## config.mk

```make
export PLATFORM = ihp-sg13g2
export DESIGN_NAME = cpu_load_sequencer_flat
export DESIGN_NICKNAME = d
export VERILOG_FILES = /design/src/rtl/cpu_load_sequencer_pkg.sv /design/src/rtl/cpu_load_sequencer_if.sv /design/src/rtl/cpu_load_sequencer_sat_counter.sv /design/src/rtl/cpu_load_sequencer.sv /design/src/flat_wrapper.sv
export SDC_FILE = /design/constraint.sdc
export NUM_CORES = 1
export LEC_CHECK = 0
export ABC_AREA = 1
export CORE_UTILIZATION = 55
export CTS_CLUSTER_SIZE = 4
export DETAILED_ROUTE_END_ITERATION = 8
export DONT_BUFFER_PORTS = 1
export GPL_TIMING_DRIVEN = 0
export PLACE_DENSITY = 0.73
export SLEW_MARGIN = 25
export SYNTH_ARGS = -nofsm -noshare
export SYNTH_HDL_FRONTEND = slang
export SYNTH_SLANG_ARGS = --single-unit
```

## constraint.sdc

```tcl
create_clock -name clk -period 1.66 [get_ports clk]
set_clock_uncertainty 0.05 [all_clocks]
set_input_delay 0.249 -clock clk [delete_from_list [all_inputs] [get_ports clk]]
set_output_delay 0.249 -clock clk [all_outputs]
set_load 0.03 [all_outputs]
```

## src/rtl/cpu_load_sequencer_pkg.sv

```systemverilog
// Shared definitions for the boot/run sequencer.
// Contents:
//   state_t            controller states (3-bit encoding)
//   DEFAULT_BASE_ADDR  byte address of the first image word in data memory
//   DEFAULT_DONE_ADDR  byte address whose store marks program completion
//   WORD_SHIFT         word index to byte offset shift
//   addr_width()       ROM address width, at least 1 bit
//   word_to_byte()     base + word index scaled to bytes, wraps modulo 2^32
package cpu_ctrl_pkg;

  typedef enum logic [2:0] {
    IDLE = 3'd0,
    LOAD = 3'd1,
    RUN  = 3'd2,
    DONE = 3'd3,
    TOUT = 3'd4
  } state_t;

  localparam logic [31:0] DEFAULT_BASE_ADDR = 32'h0000_0000;
  localparam logic [31:0] DEFAULT_DONE_ADDR = 32'h0000_00FC;
  localparam int          WORD_SHIFT        = 2;

  // A one-word image still needs a one-bit address port.
  function automatic int addr_width(input int depth);
    return (depth > 1) ? $clog2(depth) : 1;
  endfunction

  function automatic logic [31:0] word_to_byte(input logic [31:0] base,
                                               input logic [31:0] idx);
    return base + (idx << WORD_SHIFT);
  endfunction

endpackage

```

## src/rtl/cpu_load_sequencer_if.sv

```systemverilog
// Bus bundle between the sequencer, the image ROM, the data-memory external
// write port and the core's reset/store signals.
// Modports:
//   master  sequencer side: drives ROM address, memory write port, core reset;
//           receives ROM data and core store bus
//   slave   system side: the opposite directions
interface cpu_load_sequencer_if
  import cpu_ctrl_pkg::*;
#(
  parameter int IMG_DEPTH = 32
);

  localparam int AW = addr_width(IMG_DEPTH);

  logic [AW-1:0] img_addr;
  logic [31:0]   img_data;
  logic          ext_mem_write;
  logic [31:0]   ext_data_adr;
  logic [31:0]   ext_write_data;
  logic          cpu_reset;
  logic          cpu_mem_write;
  logic [31:0]   cpu_data_adr;
  logic [31:0]   cpu_write_data;

  modport master (
    output img_addr, ext_mem_write, ext_data_adr, ext_write_data, cpu_reset,
    input  img_data, cpu_mem_write, cpu_data_adr, cpu_write_data
  );

  modport slave (
    input  img_addr, ext_mem_write, ext_data_adr, ext_write_data, cpu_reset,
    output img_data, cpu_mem_write, cpu_data_adr, cpu_write_data
  );

endinterface

```

## src/rtl/cpu_load_sequencer_sat_counter.sv

```systemverilog
// Saturating up-counter with terminal-count flag.
// Ports:
//   clk, reset_n  clock and asynchronous active-low reset
//   clear         synchronous clear, dominates enable
//   enable        count up by one, stops once TERM is reached
//   count         current value
//   tc            high while count equals TERM
module sat_counter #(
  parameter int               WIDTH = 4,
  parameter logic [WIDTH-1:0] TERM  = '1
) (
  input  logic             clk,
  input  logic             reset_n,
  input  logic             clear,
  input  logic             enable,
  output logic [WIDTH-1:0] count,
  output logic             tc
);

  assign tc = (count == TERM);

  // Holding at TERM keeps tc asserted until the owner clears the counter.
  always_ff @(posedge clk or negedge reset_n) begin
    if (!reset_n) begin
      count <= '0;
    end else if (clear) begin
      count <= '0;
    end else if (enable && !tc) begin
      count <= count + WIDTH'(1);
    end
  end

endmodule

```

## src/rtl/cpu_load_sequencer.sv

```systemverilog
// Boot and run controller for the single-cycle core and its data memory.
// On start it holds the core in reset, streams the image ROM into data memory
// one word per cycle, releases the core, then waits for a store to DONE_ADDR
// (captures its low byte into result) or for the watchdog to expire.
// Ports:
//   clk, reset_n  clock and asynchronous active-low reset
//   start         single-cycle pulse, honoured in IDLE/DONE/TOUT only
//   bus           master side of cpu_load_sequencer_if (ROM, memory port, core)
//   result        low byte of the completion store
//   busy          high in LOAD or RUN
//   done          high in DONE
//   timeout       high in TOUT
module cpu_load_sequencer
  import cpu_ctrl_pkg::*;
#(
  parameter int          IMG_DEPTH   = 32,
  parameter logic [31:0] BASE_ADDR   = DEFAULT_BASE_ADDR,
  parameter logic [31:0] DONE_ADDR   = DEFAULT_DONE_ADDR,
  parameter int          TIMEOUT_CYC = 65535
) (
  input  logic                        clk,
  input  logic                        reset_n,
  input  logic                        start,
  cpu_load_sequencer_if.master        bus,
  output logic [7:0]                  result,
  output logic                        busy,
  output logic                        done,
  output logic                        timeout
);

  localparam int AW = addr_width(IMG_DEPTH);
  localparam int WW = $clog2(IMG_DEPTH + 1);
  localparam int RW = $clog2(TIMEOUT_CYC + 1);

  state_t          state;
  logic [WW-1:0]   word_cnt;
  logic            word_tc;
  logic [RW-1:0]   run_cnt_unused;
  logic            run_tc;
  logic [31:0]     word_idx;
  logic            start_ok;
  logic            completion;
  logic            data_unused;

  assign word_idx    = 32'(word_cnt);
  assign start_ok    = start && (state == IDLE || state == DONE || state == TOUT);
  assign completion  = bus.cpu_mem_write && (bus.cpu_data_adr == DONE_ADDR);
  assign data_unused = ^bus.cpu_write_data[31:8];

  // The ROM output register already aligns each word with its write strobe,
  // so write data is taken straight from the ROM while the strobe is high and
  // forced to zero otherwise.
  assign bus.ext_write_data = bus.ext_mem_write ? bus.img_data : 32'h0;

  // Word counter: value k during the k-th LOAD cycle, terminal at IMG_DEPTH,
  // i.e. the cycle after the last write has been issued.
  sat_counter #(
    .WIDTH (WW),
    .TERM  (WW'(IMG_DEPTH))
  ) u_word_cnt (
    .clk     (clk),
    .reset_n (reset_n),
    .clear   (start_ok),
    .enable  (state == LOAD),
    .count   (word_cnt),
    .tc      (word_tc)
  );

  // Run watchdog: cleared on the LOAD->RUN edge so it reads 0 in the first
  // RUN cycle; terminal one below TIMEOUT_CYC gives exactly TIMEOUT_CYC RUN
  // cycles before the abort.
  sat_counter #(
    .WIDTH (RW),
    .TERM  (RW'(TIMEOUT_CYC - 1))
  ) u_run_cnt (
    .clk     (clk),
    .reset_n (reset_n),
    .clear   ((state == LOAD) && word_tc),
    .enable  (state == RUN),
    .count   (run_cnt_unused),
    .tc      (run_tc)
  );

  // Controller FSM with registered outputs. In LOAD the write for word k is
  // issued on the edge ending cycle k, while the ROM address steps to k+1.
  always_ff @(posedge clk or negedge reset_n) begin
    if (!reset_n) begin
      state             <= IDLE;
      bus.cpu_reset     <= 1'b1;
      bus.ext_mem_write <= 1'b0;
      bus.ext_data_adr  <= 32'h0;
      bus.img_addr      <= '0;
      result            <= 8'h0;
      busy              <= 1'b0;
      done              <= 1'b0;
      timeout           <= 1'b0;
    end else begin
      unique case (state)
        IDLE, DONE, TOUT: begin
          bus.cpu_reset     <= 1'b1;
          bus.ext_mem_write <= 1'b0;
          if (start) begin
            state        <= LOAD;
            bus.img_addr <= '0;
            busy         <= 1'b1;
            done         <= 1'b0;
            timeout      <= 1'b0;
          end
        end
        LOAD: begin
          if (word_tc) begin
            state             <= RUN;
            bus.ext_mem_write <= 1'b0;
            bus.cpu_reset     <= 1'b0;
          end else begin
            bus.ext_mem_write <= 1'b1;
            bus.ext_data_adr  <= word_to_byte(BASE_ADDR, word_idx);
            if (word_idx + 32'd1 < 32'(IMG_DEPTH)) begin
              bus.img_addr <= AW'(word_idx + 32'd1);
            end
          end
        end
        RUN: begin
          if (completion) begin
            state         <= DONE;
            result        <= bus.cpu_write_data[7:0];
            bus.cpu_reset <= 1'b1;
            busy          <= 1'b0;
            done          <= 1'b1;
          end else if (run_tc) begin
            state         <= TOUT;
            bus.cpu_reset <= 1'b1;
            busy          <= 1'b0;
            timeout       <= 1'b1;
          end
        end
        default: begin
          state         <= IDLE;
          bus.cpu_reset <= 1'b1;
          busy          <= 1'b0;
        end
      endcase
    end
  end

endmodule

```

## src/flat_wrapper.sv

```systemverilog
// flat-port wrapper written by rule: the top's interface ports become plain ports
module cpu_load_sequencer_flat import cpu_ctrl_pkg::*;
#(
  parameter int          IMG_DEPTH   = 32,
  parameter logic [31:0] BASE_ADDR   = DEFAULT_BASE_ADDR,
  parameter logic [31:0] DONE_ADDR   = DEFAULT_DONE_ADDR,
  parameter int          TIMEOUT_CYC = 65535
)
  (clk, reset_n, start, result, busy, done, timeout, bus_img_addr, bus_ext_mem_write, bus_ext_data_adr, bus_ext_write_data, bus_cpu_reset, bus_img_data, bus_cpu_mem_write, bus_cpu_data_adr, bus_cpu_write_data);
  cpu_load_sequencer_if #(.IMG_DEPTH(IMG_DEPTH)) bus_i ();
  input  logic clk;
  input  logic reset_n;
  input  logic start;
  output logic [7:0] result;
  output logic busy;
  output logic done;
  output logic timeout;
  output wire logic [$bits(bus_i.img_addr)-1:0] bus_img_addr;
  output wire logic [$bits(bus_i.ext_mem_write)-1:0] bus_ext_mem_write;
  output wire logic [$bits(bus_i.ext_data_adr)-1:0] bus_ext_data_adr;
  output wire logic [$bits(bus_i.ext_write_data)-1:0] bus_ext_write_data;
  output wire logic [$bits(bus_i.cpu_reset)-1:0] bus_cpu_reset;
  input wire logic [$bits(bus_i.img_data)-1:0] bus_img_data;
  input wire logic [$bits(bus_i.cpu_mem_write)-1:0] bus_cpu_mem_write;
  input wire logic [$bits(bus_i.cpu_data_adr)-1:0] bus_cpu_data_adr;
  input wire logic [$bits(bus_i.cpu_write_data)-1:0] bus_cpu_write_data;
  assign bus_img_addr = bus_i.img_addr;
  assign bus_ext_mem_write = bus_i.ext_mem_write;
  assign bus_ext_data_adr = bus_i.ext_data_adr;
  assign bus_ext_write_data = bus_i.ext_write_data;
  assign bus_cpu_reset = bus_i.cpu_reset;
  assign bus_i.img_data = bus_img_data;
  assign bus_i.cpu_mem_write = bus_cpu_mem_write;
  assign bus_i.cpu_data_adr = bus_cpu_data_adr;
  assign bus_i.cpu_write_data = bus_cpu_write_data;
  cpu_load_sequencer #(.IMG_DEPTH(IMG_DEPTH), .BASE_ADDR(BASE_ADDR), .DONE_ADDR(DONE_ADDR), .TIMEOUT_CYC(TIMEOUT_CYC)) u_core (.clk(clk), .reset_n(reset_n), .start(start), .bus(bus_i), .result(result), .busy(busy), .done(done), .timeout(timeout));
endmodule
```

Yosys cells after proc, flatten, opt, wreduce, memory -nomap -nowiden
Index checks and enable logic that the tools add are counted.
{ "word_totals": {"inputBits": 100, "output_inout_bits": 82, "reg_bits": 49} }
{ "classes": {"reduce_logical": 23, "bitwise_logic": 2, "magnitude_cmp": 1, "n_eq_ne": 15, "add_sub_neg": 3, "n_mux": 29} }
{ "op_table": {"columns": ["cell", "n"], "rows": [
  ["equality test 32 x 8 -> 1 bit, second input constant", 1],
  ["less-than comparator 32 x 6 -> 1 bit, second input constant", 1],
  ["two-way mux 16 bit", 2],
  ["two-way mux 32 bit", 1],
  ["adder 16 x 1 -> 16 bit, second input constant", 1],
  ["equality test 16 bit, second input constant", 1],
  ["two-way mux 5 bit", 3],
  ["two-way mux 3 bit", 4],
  ["two-way mux 6 bit", 2],
  ["two-way mux 1 bit", 10],
  ["one-hot mux 5 bit (2 select lines)", 1],
  ["one-hot mux 3 bit (3 select lines)", 1],
  ["AND reduction 3 bit", 3],
  ["inequality test 2 x 1 -> 1 bit, second input constant", 4],
  ["one-hot mux 1 bit (2 select lines)", 4],
  ["AND reduction 4 bit", 2],
  ["nonzero test 2 bit", 4],
  ["adder 6 x 1 -> 7 bit, second input constant", 1],
  ["adder 6 x 1 -> 6 bit, second input constant", 1],
  ["equality test 3 x 2 -> 1 bit, second input constant", 2],
  ["equality test 6 bit, second input constant", 1],
  ["inequality test 2 bit, second input constant", 3],
  ["AND reduction 2 bit", 3],
  ["logical AND 1 bit", 5],
  ["9 further kinds", 12]
]} }

Depth between registers and ports, before layout
Gate-level depths: netlist of the first run.
{ "depth": {"word_depth": 5, "ltp_mapped": 11} }

By module
From an unflattened synthesis of the first run, not the netlist that was laid out.
{ "unflattened": {"cells_unflattened": 419, "hier_area_um2": 5477.7} }
{ "modules_own_cells": {"columns": ["module", "seq_area_each_um2", "instances", "cells_per_inst", "area_each_um2"], "rows": [
  ["cpu_load_sequencer", 1322.7, 1, 266, 3267.7],
  ["sat_counter (u_core.u_run_cnt)", 783.8, 1, 109, 1585.8],
  ["sat_counter (u_core.u_word_cnt)", 293.9, 1, 44, 624.2]
]} }

Worst setup path after synthesis of the first run
OpenSTA, ideal clock, no wires.
{ "synth_timing": {"kind": "input to register", "startpoint": "input bus_cpu_data_adr[17]", "endpoint": "register u_core.result[0]", "setup_time_ps": 119, "stages": 8, "arrival_time_ps": 875, "slack_ps": 615, "path_buffers": 1, "required_ps": 1491, "path_cell_list": "nor2_2 nand2_1 nor2_1 nand2_1 nor2_1 nand3_1 buf_4 mux2_1"} }
{ "synth_between": {"elab_chain_len": 3} }
{ "synth_rtl": {"columns": ["element", "line_no", "source"], "rows": [
  ["start, declared", "flat_wrapper.sv:25", "input wire logic [$bits(bus_i.cpu_data_adr)-1:0] bus_cpu_data_adr;"],
  ["equality test 32 x 8 -> 1 bit", "cpu_load_sequencer.sv:47", "assign completion = bus.cpu_mem_write && (bus.cpu_data_adr == DONE_ADDR);"],
  ["logical AND 1 bit", "cpu_load_sequencer.sv:47", null],
  ["AND reduction 2 bit (no line)", null, null],
  ["end signal, assigned", "cpu_load_sequencer.sv:126", "result <= bus.cpu_write_data[7:0];"],
  ["end, declared", "cpu_load_sequencer.sv:25", "output logic [7:0] result,"]
]} }
No other way between the ends.
A chain may end at the register's enable or synchronous reset.

Final worst setup path of the first run
{ "layout_timing": {"startpoint": "register u_core.bus.ext_mem_write (netlist name)", "endpoint": "output bus_ext_write_data[17]"} }
{ "layout_between": {"elab_chain_len": 1} }
{ "layout_rtl": {"columns": ["element", "line_no", "source"], "rows": [
  ["two-way mux 32 bit", "cpu_load_sequencer.sv:53", "assign bus.ext_write_data = bus.ext_mem_write ? bus.img_data : 32'h0;"],
  ["end, declared", "flat_wrapper.sv:21", "output wire logic [$bits(bus_i.ext_write_data)-1:0] bus_ext_write_data;"]
]} }
No other way between the ends.

==> results.ini, run 1 <==
[run_status]
outcome=finished, final reports clean

[final_layout]
fin_nets=559
syn_to_final_growth_pct=7.56
layout-drive-gt1-share_pct=11.9
finalNonFillerCells=464
stdcell_area_mm2=0.00581
final_util_pct=62.5
diodes=0

[die]
die_area_mm2=0.0180
taps=0
die_y_um=134
initial_core_util_pct=58.1
num_rows=25
fp.coreArea_mm2=0.00930
ios=182
die_w_um=134

[clock_network]
cts_made_buffers=9
cts_resized=0
clk_latency_ps=230
path_clk_slew_ps=50
cts_tree=built
postCtsSetupBuffers=0
ctsHoldBuffers=0
clock_path_buffers=2
h-tree-depth=3
root_buffer=buf_4
numClockSinks=49

[drt]
ant_nets=0
wl_metal2_um=6360
dr_total_vias=2477
dr.first_iter.drc_count=149
routed.top_layer=Metal4
wirelength_um=10700
wire_per_inst_um=23.0
dr.pass1.iters=4
drc=0
route.metal3.wl_um=4120
vias_per_cell=5.34
wl_metal4_um=204

[power_and_ir_drop]
seqPwrFrac_pct=57.8
vdd_ir_drop_max_uv=9980
clkPwrFrac_pct=12.6
power.internal_mw=2.47
pwr-share-comb_pct=29.6
p_leak_nw=234
power.density_mw_per_mm2=643
switching_share_pct=33.9
switchingPower_mw=1.27
power_mw=3.74

[global_routing]
antenna_found_initial=0
grt_pass1_vias=2438
grt_max_degree=50
gr-usage-all-layers_pct=8.01
overflow=0
grt_pass1_wl_um=16100

[synth]
syn_avg_cell_area_um2=13.0
synth-seq-cells=49
yosysTopAreaCell=dfrbpq_1
syn_area_mm2=0.00540
synth_commonest_cells=nand2_1, inv_1, dfrbpq_1
synth_cell_type_count=27
synthFlopType=dfrbpq_1
synth_most_common_cell=nand2_1
synth_top_area_share_pct=44.5
ys_top_cells_by_area=dfrbpq_1, nand2_1, inv_1
syn_inst=415
ys_seq_area_share_pct=44.5
ys_warn_count=1

[worst_setup_path]
cp_slowest_cell=dfrbpq_1
critPathTopFamily=buffers and inverters
worst-path-buf-inv=4
critPathRequiredTime_ps=1360
ff2ff_setup_slack_ps=300
start_kind=register
critPathCaptureType=primary output
worstPathArrival_ps=1190
path_cells=buf_1 > buf_1 > buf_1 > nand2_1 > inv_1
path_class=reg2out
path_max_fanout=8
crit_top_cell=buf_1
cpPeakStageDelay_ps=290

[placement]
placed_cell_area_mm2=0.00562
dp_hpwl_um=8970
dp_slack_ps=296
place_inst=446
gp_congestion=0.476
io_buffers=0

[sta]
slew_viol_final=0
final.period_utilization_pct=89.5
max_freq_mhz=673
setup_tns_ps=0
hold_slack_ps=67.7
tightest_slew_ps=243
hold_violations=0
drv_fanout=0
period_needed_ps=1490
fin_ws_ps=175
max_slew_margin_pct=90.3
rsz0062_at_grt=false
setup_violations=0

[run]
max_cap_violations=0

[hold_path]
min_path_type=in2async

==> power groups by stage <==
stage                     sequential [mW]  clock, mW  combinational, mW
after floorplan                      2.14          0              0.890
after global placement               2.18          0               1.05
after detailed placement             2.19          0               1.09
after CTS                            2.17      0.484               1.10
after global routing                 2.18      0.528               1.23
final                                2.16      0.472               1.11
==> layout by cell type (no fill, tap or decap), drive strengths merged <==
cell type,Yosys,final
inv,74,81
nor2,56,56
dfrbpq,49,49
buf,34,51
nand2,103,103
tielo,1,26
nand3,19,19
mux2,8,8
a21o,1,1
and2,2,2
o21ai,19,19
nor3,16,16
nand3b,4,4
nor2b,10,10
a21oi,12,12
nand4,2,2
nand2b,4,4
xnor2,1,1
==> layer usage <==
| metal | up-vias | track usage (%) |
|---|---|---|
| Metal1 | 1346 | - |
| Metal3 | 39 | 11.3 |
| Metal4 | 0 | 0 |
| Metal5 | - | 0 |
| Metal2 | 1092 | 22.1 |
==> logic make-up (layout without fill, tap and decap cells) <==
kind of cell | after synthesis | after routing | synth area share, %
AO/OA/AOI/OAI | 32 | 32 | 5.44
XOR/XNOR | 1 | 1 | 0.269
buffers and inverters | 108 | 132 | 13.0
flip-flops | 49 | 49 | 44.5
multiplexers | 8 | 8 | 2.69
other | 1 | 26 | 0.134
AND/OR/NAND/NOR | 216 | 216 | 34.0
==> worst reg2reg max path: stages (launching register included) <==
cell and delay, ps:
dfrbpq_1 230, nor2_1 100, nand4_1 140, nand2b_2 220, inv_1 100, buf_8 90
buf_1 170, a21oi_1 70, nor2b_1 90
==> sequential cells by signal, summed over array words and instances, names as in the netlist <==
name,flops
u_core.busy,1
u_core.result,8
u_core.u_word_cnt.count,6
u_core.bus.ext_mem_write,1
u_core.bus.ext_data_adr,6
u_core.timeout,1
u_core.state,3
u_core.bus.img_addr,5
u_core.bus.cpu_reset,1
u_core.u_run_cnt.count,16
u_core.done,1
==> worst paths after layout <==
check,startpoint,end,cells after the start
max in group asynchronous,reset_n,u_core.u_run_cnt.count[7],0
max,u_core.bus.ext_mem_write,bus_ext_write_data[17],5
min in group clk,bus_cpu_write_data[4],u_core.result[4],1
max reg2reg,u_core.u_word_cnt.count[0],u_core.u_run_cnt.count[4],8
min reg2reg,u_core.u_run_cnt.count[11],u_core.u_run_cnt.count[11],2
min,reset_n,u_core.bus.img_addr[3],0
==> final cells by class <==
type                       instances  area, um2
fill                             533       3490
clock buffer                       9        131
multi-input combinational        257       2290
clock inverter                     7       38.1
timing repair buffer               8       58.1
inverter                          74        415
tie                               26        189
buffer                            34        288
sequential                        49       2400
Note: power is estimated with default switching activity, not from simulation.
==> inputs of run 2 (changes only) <==
- PLACE_DENSITY: 0.73 -> 0.83
==> results.ini, run 2 (synthesis results as in run 1) <==
[placement]
io_buffers=0  ; unchanged
dp_hpwl_um=9340  ; was 8970 um
gp_congestion=0.582  ; was 0.476

[drt]
dr_total_vias=2496  ; was 2477
dr.pass1.iters=4  ; unchanged
vias_per_cell=5.38  ; was 5.34
dr.first_iter.drc_count=187  ; was 149
ant_nets=0  ; unchanged
drc=0  ; unchanged
wirelength_um=11200  ; was 10700 um
wire_per_inst_um=24.2  ; was 23.0 um

[clock_network]
cts_resized=0  ; unchanged
numClockSinks=49  ; unchanged
clk_latency_ps=230  ; about the same
root_buffer=buf_4  ; unchanged
path_clk_slew_ps=50  ; about the same
cts_made_buffers=9  ; unchanged
postCtsSetupBuffers=0  ; unchanged
h-tree-depth=3  ; unchanged
ctsHoldBuffers=0  ; unchanged
cts_tree=built  ; unchanged
clock_path_buffers=2  ; unchanged

[final_layout]
final_cell_mix=nand2_1, inv_1, dfrbpq_1  ; unchanged
nFillCells=496  ; was 533
largest_reg_flops=16  ; unchanged
seqCellArea_mm2=0.00240  ; unchanged
fin_nets=559  ; unchanged
diodes=0  ; unchanged
reg_top3=u_core.u_run_cnt.count: 16 flops, u_core.result: 8 flops  ; unchanged
syn_to_final_growth_pct=7.56  ; unchanged
layout-drive-gt1-share_pct=11.9  ; unchanged
multi_input_area_mm2=0.00229  ; unchanged
layout_commonest_cell=nand2_1  ; unchanged
regMostFlops=u_core.u_run_cnt.count  ; unchanged
final_util_pct=62.5  ; unchanged

[global_routing]
overflow=0  ; unchanged
grt_pass1_wl_um=16900  ; was 16100 um
grtUsagemetal4_pct=0  ; unchanged
grt_max_degree=50  ; unchanged
busiest_layer=Metal2  ; unchanged
use_metal3_pct=13.6  ; was 11.3%
antenna_found_initial=0  ; unchanged
grt_util_metal2_pct=21.1  ; was 22.1%
gr-usage-all-layers_pct=8.45  ; was 8.01%
grt_pass1_vias=2482  ; was 2438

[power_and_ir_drop]
pwr-share-comb_pct=29.8  ; was 29.6%
clkPwrFrac_pct=12.6  ; about the same
switching_share_pct=34.2  ; was 33.9%
switchingPower_mw=1.28  ; was 1.27 mW
seqPwrFrac_pct=57.6  ; was 57.8%
power.density_mw_per_mm2=646  ; was 643 mW/mm2
p_leak_nw=242  ; was 234 nW
vdd_ir_drop_max_uv=9190  ; was 9980 uV
power.internal_mw=2.47  ; about the same

[die]
die_area_mm2=0.0180  ; unchanged
taps=0  ; unchanged
die_w_um=134  ; unchanged
initial_core_util_pct=58.1  ; unchanged
num_rows=25  ; unchanged
ios=182  ; unchanged
die_y_um=134  ; unchanged
fp.coreArea_mm2=0.00930  ; unchanged

[sta]
setup_tns_ps=0  ; unchanged
slew_viol_final=0  ; unchanged
setup_violations=0  ; unchanged
tightest_slew_ps=226  ; was 243 ps
hold_violations=0  ; unchanged
period_needed_ps=1490  ; about the same
max_slew_margin_pct=91.0  ; was 90.3%
final.period_utilization_pct=90.1  ; was 89.5%
drv_fanout=0  ; unchanged
rsz0062_at_grt=false  ; unchanged
max_freq_mhz=669  ; was 673 MHz

[run]
max_cap_violations=0  ; unchanged

[worst_setup_path]
start_kind=register  ; unchanged
worstPathArrival_ps=1200  ; was 1190 ps
critPathRequiredTime_ps=1360  ; about the same
timing.rr.start=u_core.u_word_cnt.count[0]  ; unchanged
critPathCaptureType=primary output  ; unchanged
path_class=reg2out  ; unchanged
path_max_fanout=8  ; unchanged
cp-startpoint=u_core.bus.ext_mem_write  ; unchanged

[run_status]
outcome=finished, final reports clean  ; unchanged

[hold_path]
min_path_type=in2async  ; unchanged

==> run 2: cell counts in the layout (fill, tap and decap cells not counted) <==
No cell type changed its count.
==> run 2: cell type report <==
type	count	share of cell area, %
plain buffers	34	4.97
clock buffers	9	2.25
clock inverters	7	0.656
inverters	74	7.15
multi-input cells	257	39.4
flip-flops and latches	49	41.3
tie cells	26	3.25
repair buffers	8	1.00
==> run 2: through the flow <==
stage	hold WS, ps	worst slack, ps	std cells	total power, mW	cell area [um2]
global placement	229	472	440	3.22	5580
floorplan	215	615	440	3.03	5580
CTS	78.5	227	461	3.75	5790
global route	59.0	37.3	464	3.96	5810
finish	67.6	165	464	3.75	5810
detailed placement	237	250	445	3.28	5620
==> run 2: power by group through the flow <==
stage,Clock [mW],Sequential (mW),Combinational [mW]
after CTS,0.488,2.17,1.09
after detailed placement,0,2.19,1.08
after floorplan,0,2.14,0.890
after global routing,0.529,2.18,1.25
after global placement,0,2.19,1.03
final,0.472,2.16,1.12
==> run 2: routing by layer <==
metal   wire length [um]  part of all wire, %  vias up
Metal1                 -                    -     1341
Metal2              5370                   48     1083
Metal3              5460                   49       70
Metal4               376                  3.4        2
Metal5                12                 0.11        -
==> run 2: worst paths after layout <==
path,end,slack [ps],cells after the start
setup / recovery,bus_ext_write_data[1],170,5
hold / removal,u_core.state[2],70,0
setup reg to reg,u_core.u_run_cnt.count[4],310,8
hold reg to reg,u_core.u_run_cnt.count[11],240,2
max in group asynchronous,u_core.u_word_cnt.count[4],1450,0
min in group clk,u_core.result[3],100,1
==> run 2: critical path, cell delays in order (launching register included) <==
cell and delay, ps:
dfrbpq_1 280, buf_1 180, buf_1 120, buf_1 160
nand2_1 90, inv_1 140
==> inputs of run 3 (changes only) <==
- ABC_AREA: 1 -> not set
- GPL_TIMING_DRIVEN: 0 -> not set
==> results.ini, run 3 <==
[final_layout]
regMostFlops=u_core.u_run_cnt.count  ; unchanged
layout_commonest_cell=dfrbpq_1  ; was nand2_1
final_cell_mix=dfrbpq_1, and2_1, tielo  ; was nand2_1, inv_1, dfrbpq_1
largest_reg_flops=16  ; unchanged
nFillCells=488  ; was 496
diodes=0  ; unchanged
layout-drive-gt1-share_pct=8.39  ; was 11.9%
final_util_pct=57.1  ; was 62.5%
finalNonFillerCells=322  ; was 464
reg_top3=u_core.u_run_cnt.count: 16 flops, u_core.result: 8 flops  ; unchanged
fin_nets=417  ; was 559
stdcell_area_mm2=0.00516  ; was 0.00581 mm2
syn_to_final_growth_pct=1.94  ; was 7.56%

[sta]
slew_viol_final=0  ; unchanged
max_slew_margin_pct=85.9  ; was 91.0%
period_needed_ps=1350  ; was 1490 ps
max_freq_mhz=742  ; was 669 MHz
final.period_utilization_pct=81.2  ; was 90.1%
rsz0062_at_grt=false  ; unchanged
tightest_slew_ps=352  ; was 226 ps
hold_violations=0  ; unchanged
hold_slack_ps=63.9  ; was 67.6 ps
drv_fanout=0  ; unchanged
setup_violations=0  ; unchanged
fin_ws_ps=312  ; was 165 ps
setup_tns_ps=0  ; unchanged

[power_and_ir_drop]
power_mw=3.78  ; was 3.75 mW
pwr-share-comb_pct=27.3  ; was 29.8%
clkPwrFrac_pct=12.7  ; was 12.6%
power.density_mw_per_mm2=733  ; was 646 mW/mm2
power.internal_mw=2.56  ; was 2.47 mW
p_leak_nw=262  ; was 242 nW
vdd_ir_drop_max_uv=5060  ; was 9190 uV
seqPwrFrac_pct=60.0  ; was 57.6%
switching_share_pct=32.4  ; was 34.2%
switchingPower_mw=1.23  ; was 1.28 mW

[worst_setup_path]
path_max_fanout=8  ; unchanged
crit_end=u_core.u_run_cnt.count[11]  ; was bus_ext_write_data[1]
timing.rr.start=u_core.u_word_cnt.count[1]  ; was u_core.u_word_cnt.count[0]
critPathTopFamily=simple AND/OR/NAND/NOR gates  ; was buffers and inverters
start_kind=register  ; unchanged
rr_worst_depth=6  ; was 8
worst-path-stages=6  ; was 5
ff2ff_setup_slack_ps=310  ; about the same
path_class=reg2reg  ; was reg2out
cpPeakStageDelay_ps=260  ; was 280 ps
critPathRequiredTime_ps=1730  ; was 1360 ps
cp_slowest_cell=dfrbpq_1  ; unchanged
crit_top_cell=nand3b_1  ; was buf_1
critPathCaptureType=register  ; was primary output
r2r_end=u_core.u_run_cnt.count[11]  ; was u_core.u_run_cnt.count[4]
worstPathArrival_ps=1420  ; was 1200 ps
cp-startpoint=u_core.u_word_cnt.count[1]  ; was u_core.bus.ext_mem_write
path_cells=nor4_2 > nand3b_1 > nor2_2 > buf_1 > nand3b_1 > o21ai_1  ; was buf_1 > buf_1 > buf_1 > nand2_1 > inv_1
worst-path-buf-inv=1  ; was 4

[synth]
syn_area_mm2=0.00506  ; was 0.00540 mm2
yosysTopAreaCell=dfrbpq_1  ; unchanged
ys_top_cells_by_area=dfrbpq_1, and2_1, mux2_1  ; was dfrbpq_1, nand2_1, inv_1
synth_cell_type_count=34  ; was 27
ys_warn_count=1  ; unchanged
synth_commonest_cells=dfrbpq_1, and2_1, buf_1  ; was nand2_1, inv_1, dfrbpq_1
synth_most_common_cell=dfrbpq_1  ; was nand2_1
synthFlopType=dfrbpq_1  ; unchanged
ys_seq_area_share_pct=47.4  ; was 44.5%
syn_avg_cell_area_um2=16.8  ; was 13.0 um2
syn_inst=302  ; was 415
synth_top_area_share_pct=47.4  ; was 44.5%
synth-seq-cells=49  ; unchanged

[drt]
wl_metal4_um=92  ; was 376 um
dr_total_vias=1994  ; was 2496
drc=0  ; unchanged
vias_per_cell=6.19  ; was 5.38
wire_per_inst_um=30.6  ; was 24.2 um
ant_nets=0  ; unchanged
dr.pass1.iters=4  ; unchanged
wirelength_um=9840  ; was 11200 um
route.metal3.wl_um=5300  ; was 5460 um
wl_metal2_um=4440  ; was 5370 um
dr.first_iter.drc_count=143  ; was 187

[die]
taps=0  ; unchanged
fp.coreArea_mm2=0.00903  ; was 0.00930 mm2
num_rows=25  ; unchanged
die_y_um=131  ; was 134 um
ios=182  ; unchanged
initial_core_util_pct=56.1  ; was 58.1%
die_area_mm2=0.0171  ; was 0.0180 mm2
die_w_um=131  ; was 134 um

[placement]
placed_cell_area_mm2=0.00499  ; was 0.00562 mm2
dp_hpwl_um=7950  ; was 9340 um
io_buffers=0  ; unchanged
gp_congestion=0.706  ; was 0.582
dp_slack_ps=186  ; was 250 ps
place_inst=306  ; was 445

[global_routing]
gr-usage-all-layers_pct=7.79  ; was 8.45%
grt_pass1_wl_um=14900  ; was 16900 um
antenna_found_initial=0  ; unchanged
grt_max_degree=50  ; unchanged
overflow=0  ; unchanged
grt_pass1_vias=2067  ; was 2482

[clock_network]
clk_latency_ps=230  ; about the same
cts_resized=0  ; unchanged
root_buffer=buf_4  ; unchanged
clock_path_buffers=2  ; unchanged
h-tree-depth=3  ; unchanged
cts_made_buffers=9  ; unchanged
path_clk_slew_ps=50  ; about the same
postCtsSetupBuffers=0  ; unchanged
ctsHoldBuffers=0  ; unchanged
numClockSinks=49  ; unchanged
cts_tree=built  ; unchanged

[run_status]
outcome=finished, final reports clean  ; unchanged

[run]
max_cap_violations=0  ; unchanged

[hold_path]
min_path_type=in2async  ; unchanged

-- run 3: cell count changes after synthesis, moves of 8 or more --
cell / change
inv_1: -60
nor3_1: -9
nor2_1: -23
nand2_1: -70
and2_1: +39
nand4_1: +8
mux2_1: +9
nand2_2: -11
xor2_1: +13
nand3_1: -12
-- run 3: per-layer routing --
layer / share of wire, % / global-route usage (%)
Metal2: 45 / 17.7
Metal3: 54 / 13.9
Metal4: 0.94 / 0
Metal5: 0.071 / 0
-- run 3: worst register-to-register path: stages, from the launching register on --
cell	delay, ps
dfrbpq_1	260
nor4_2	170
nand3b_1	190
nor2_2	200
buf_1	220
nand3b_1	120
o21ai_1	40
-- run 3: how the worst min path moves through the flow --
stage | to | slack (ps) | cells past startpoint
2_1_floorplan | u_core.u_run_cnt.count[11] | 220 | 1
3_3_place_gp | u_core.u_run_cnt.count[7] | 230 | 1
3_5_place_dp | u_core.u_run_cnt.count[7] | 240 | 1
4_1_cts | u_core.bus.ext_data_adr[3] | 70 | 0
5_1_grt | u_core.bus.ext_data_adr[3] | 50 | 0
6_report | u_core.bus.ext_data_adr[3] | 60 | 0
-- run 3: power by group through the flow --
stage	Clock (mW)	Combinational, mW	Sequential, mW
CTS	0.496	1.03	2.28
floorplan	0	0.962	2.22
finish	0.481	1.03	2.27
global route	0.540	1.12	2.30
detailed placement	0	1.02	2.30
global placement	0	0.997	2.29
-- run 3: cells by family after synthesis --
family          after synthesis  synth area share (%)
flops                        49                  47.4
compound gates               30                  5.77
buf+inv                      44                  8.07
mux                          17                  6.10
simple gates                144                  27.6
other cells                   1                 0.143
xor+xnor                     17                  4.88
-- run 3: final cells by class --
type	count	area (um2)	share of cell area, %
clock inverter	7	38.1	0.739
timing repair buffer	16	118	2.29
inverter	7	38.1	0.739
multi-input combinational	208	2240	43.5
clock buffer	9	131	2.53
tie	26	189	3.66
sequential	49	2400	46.5
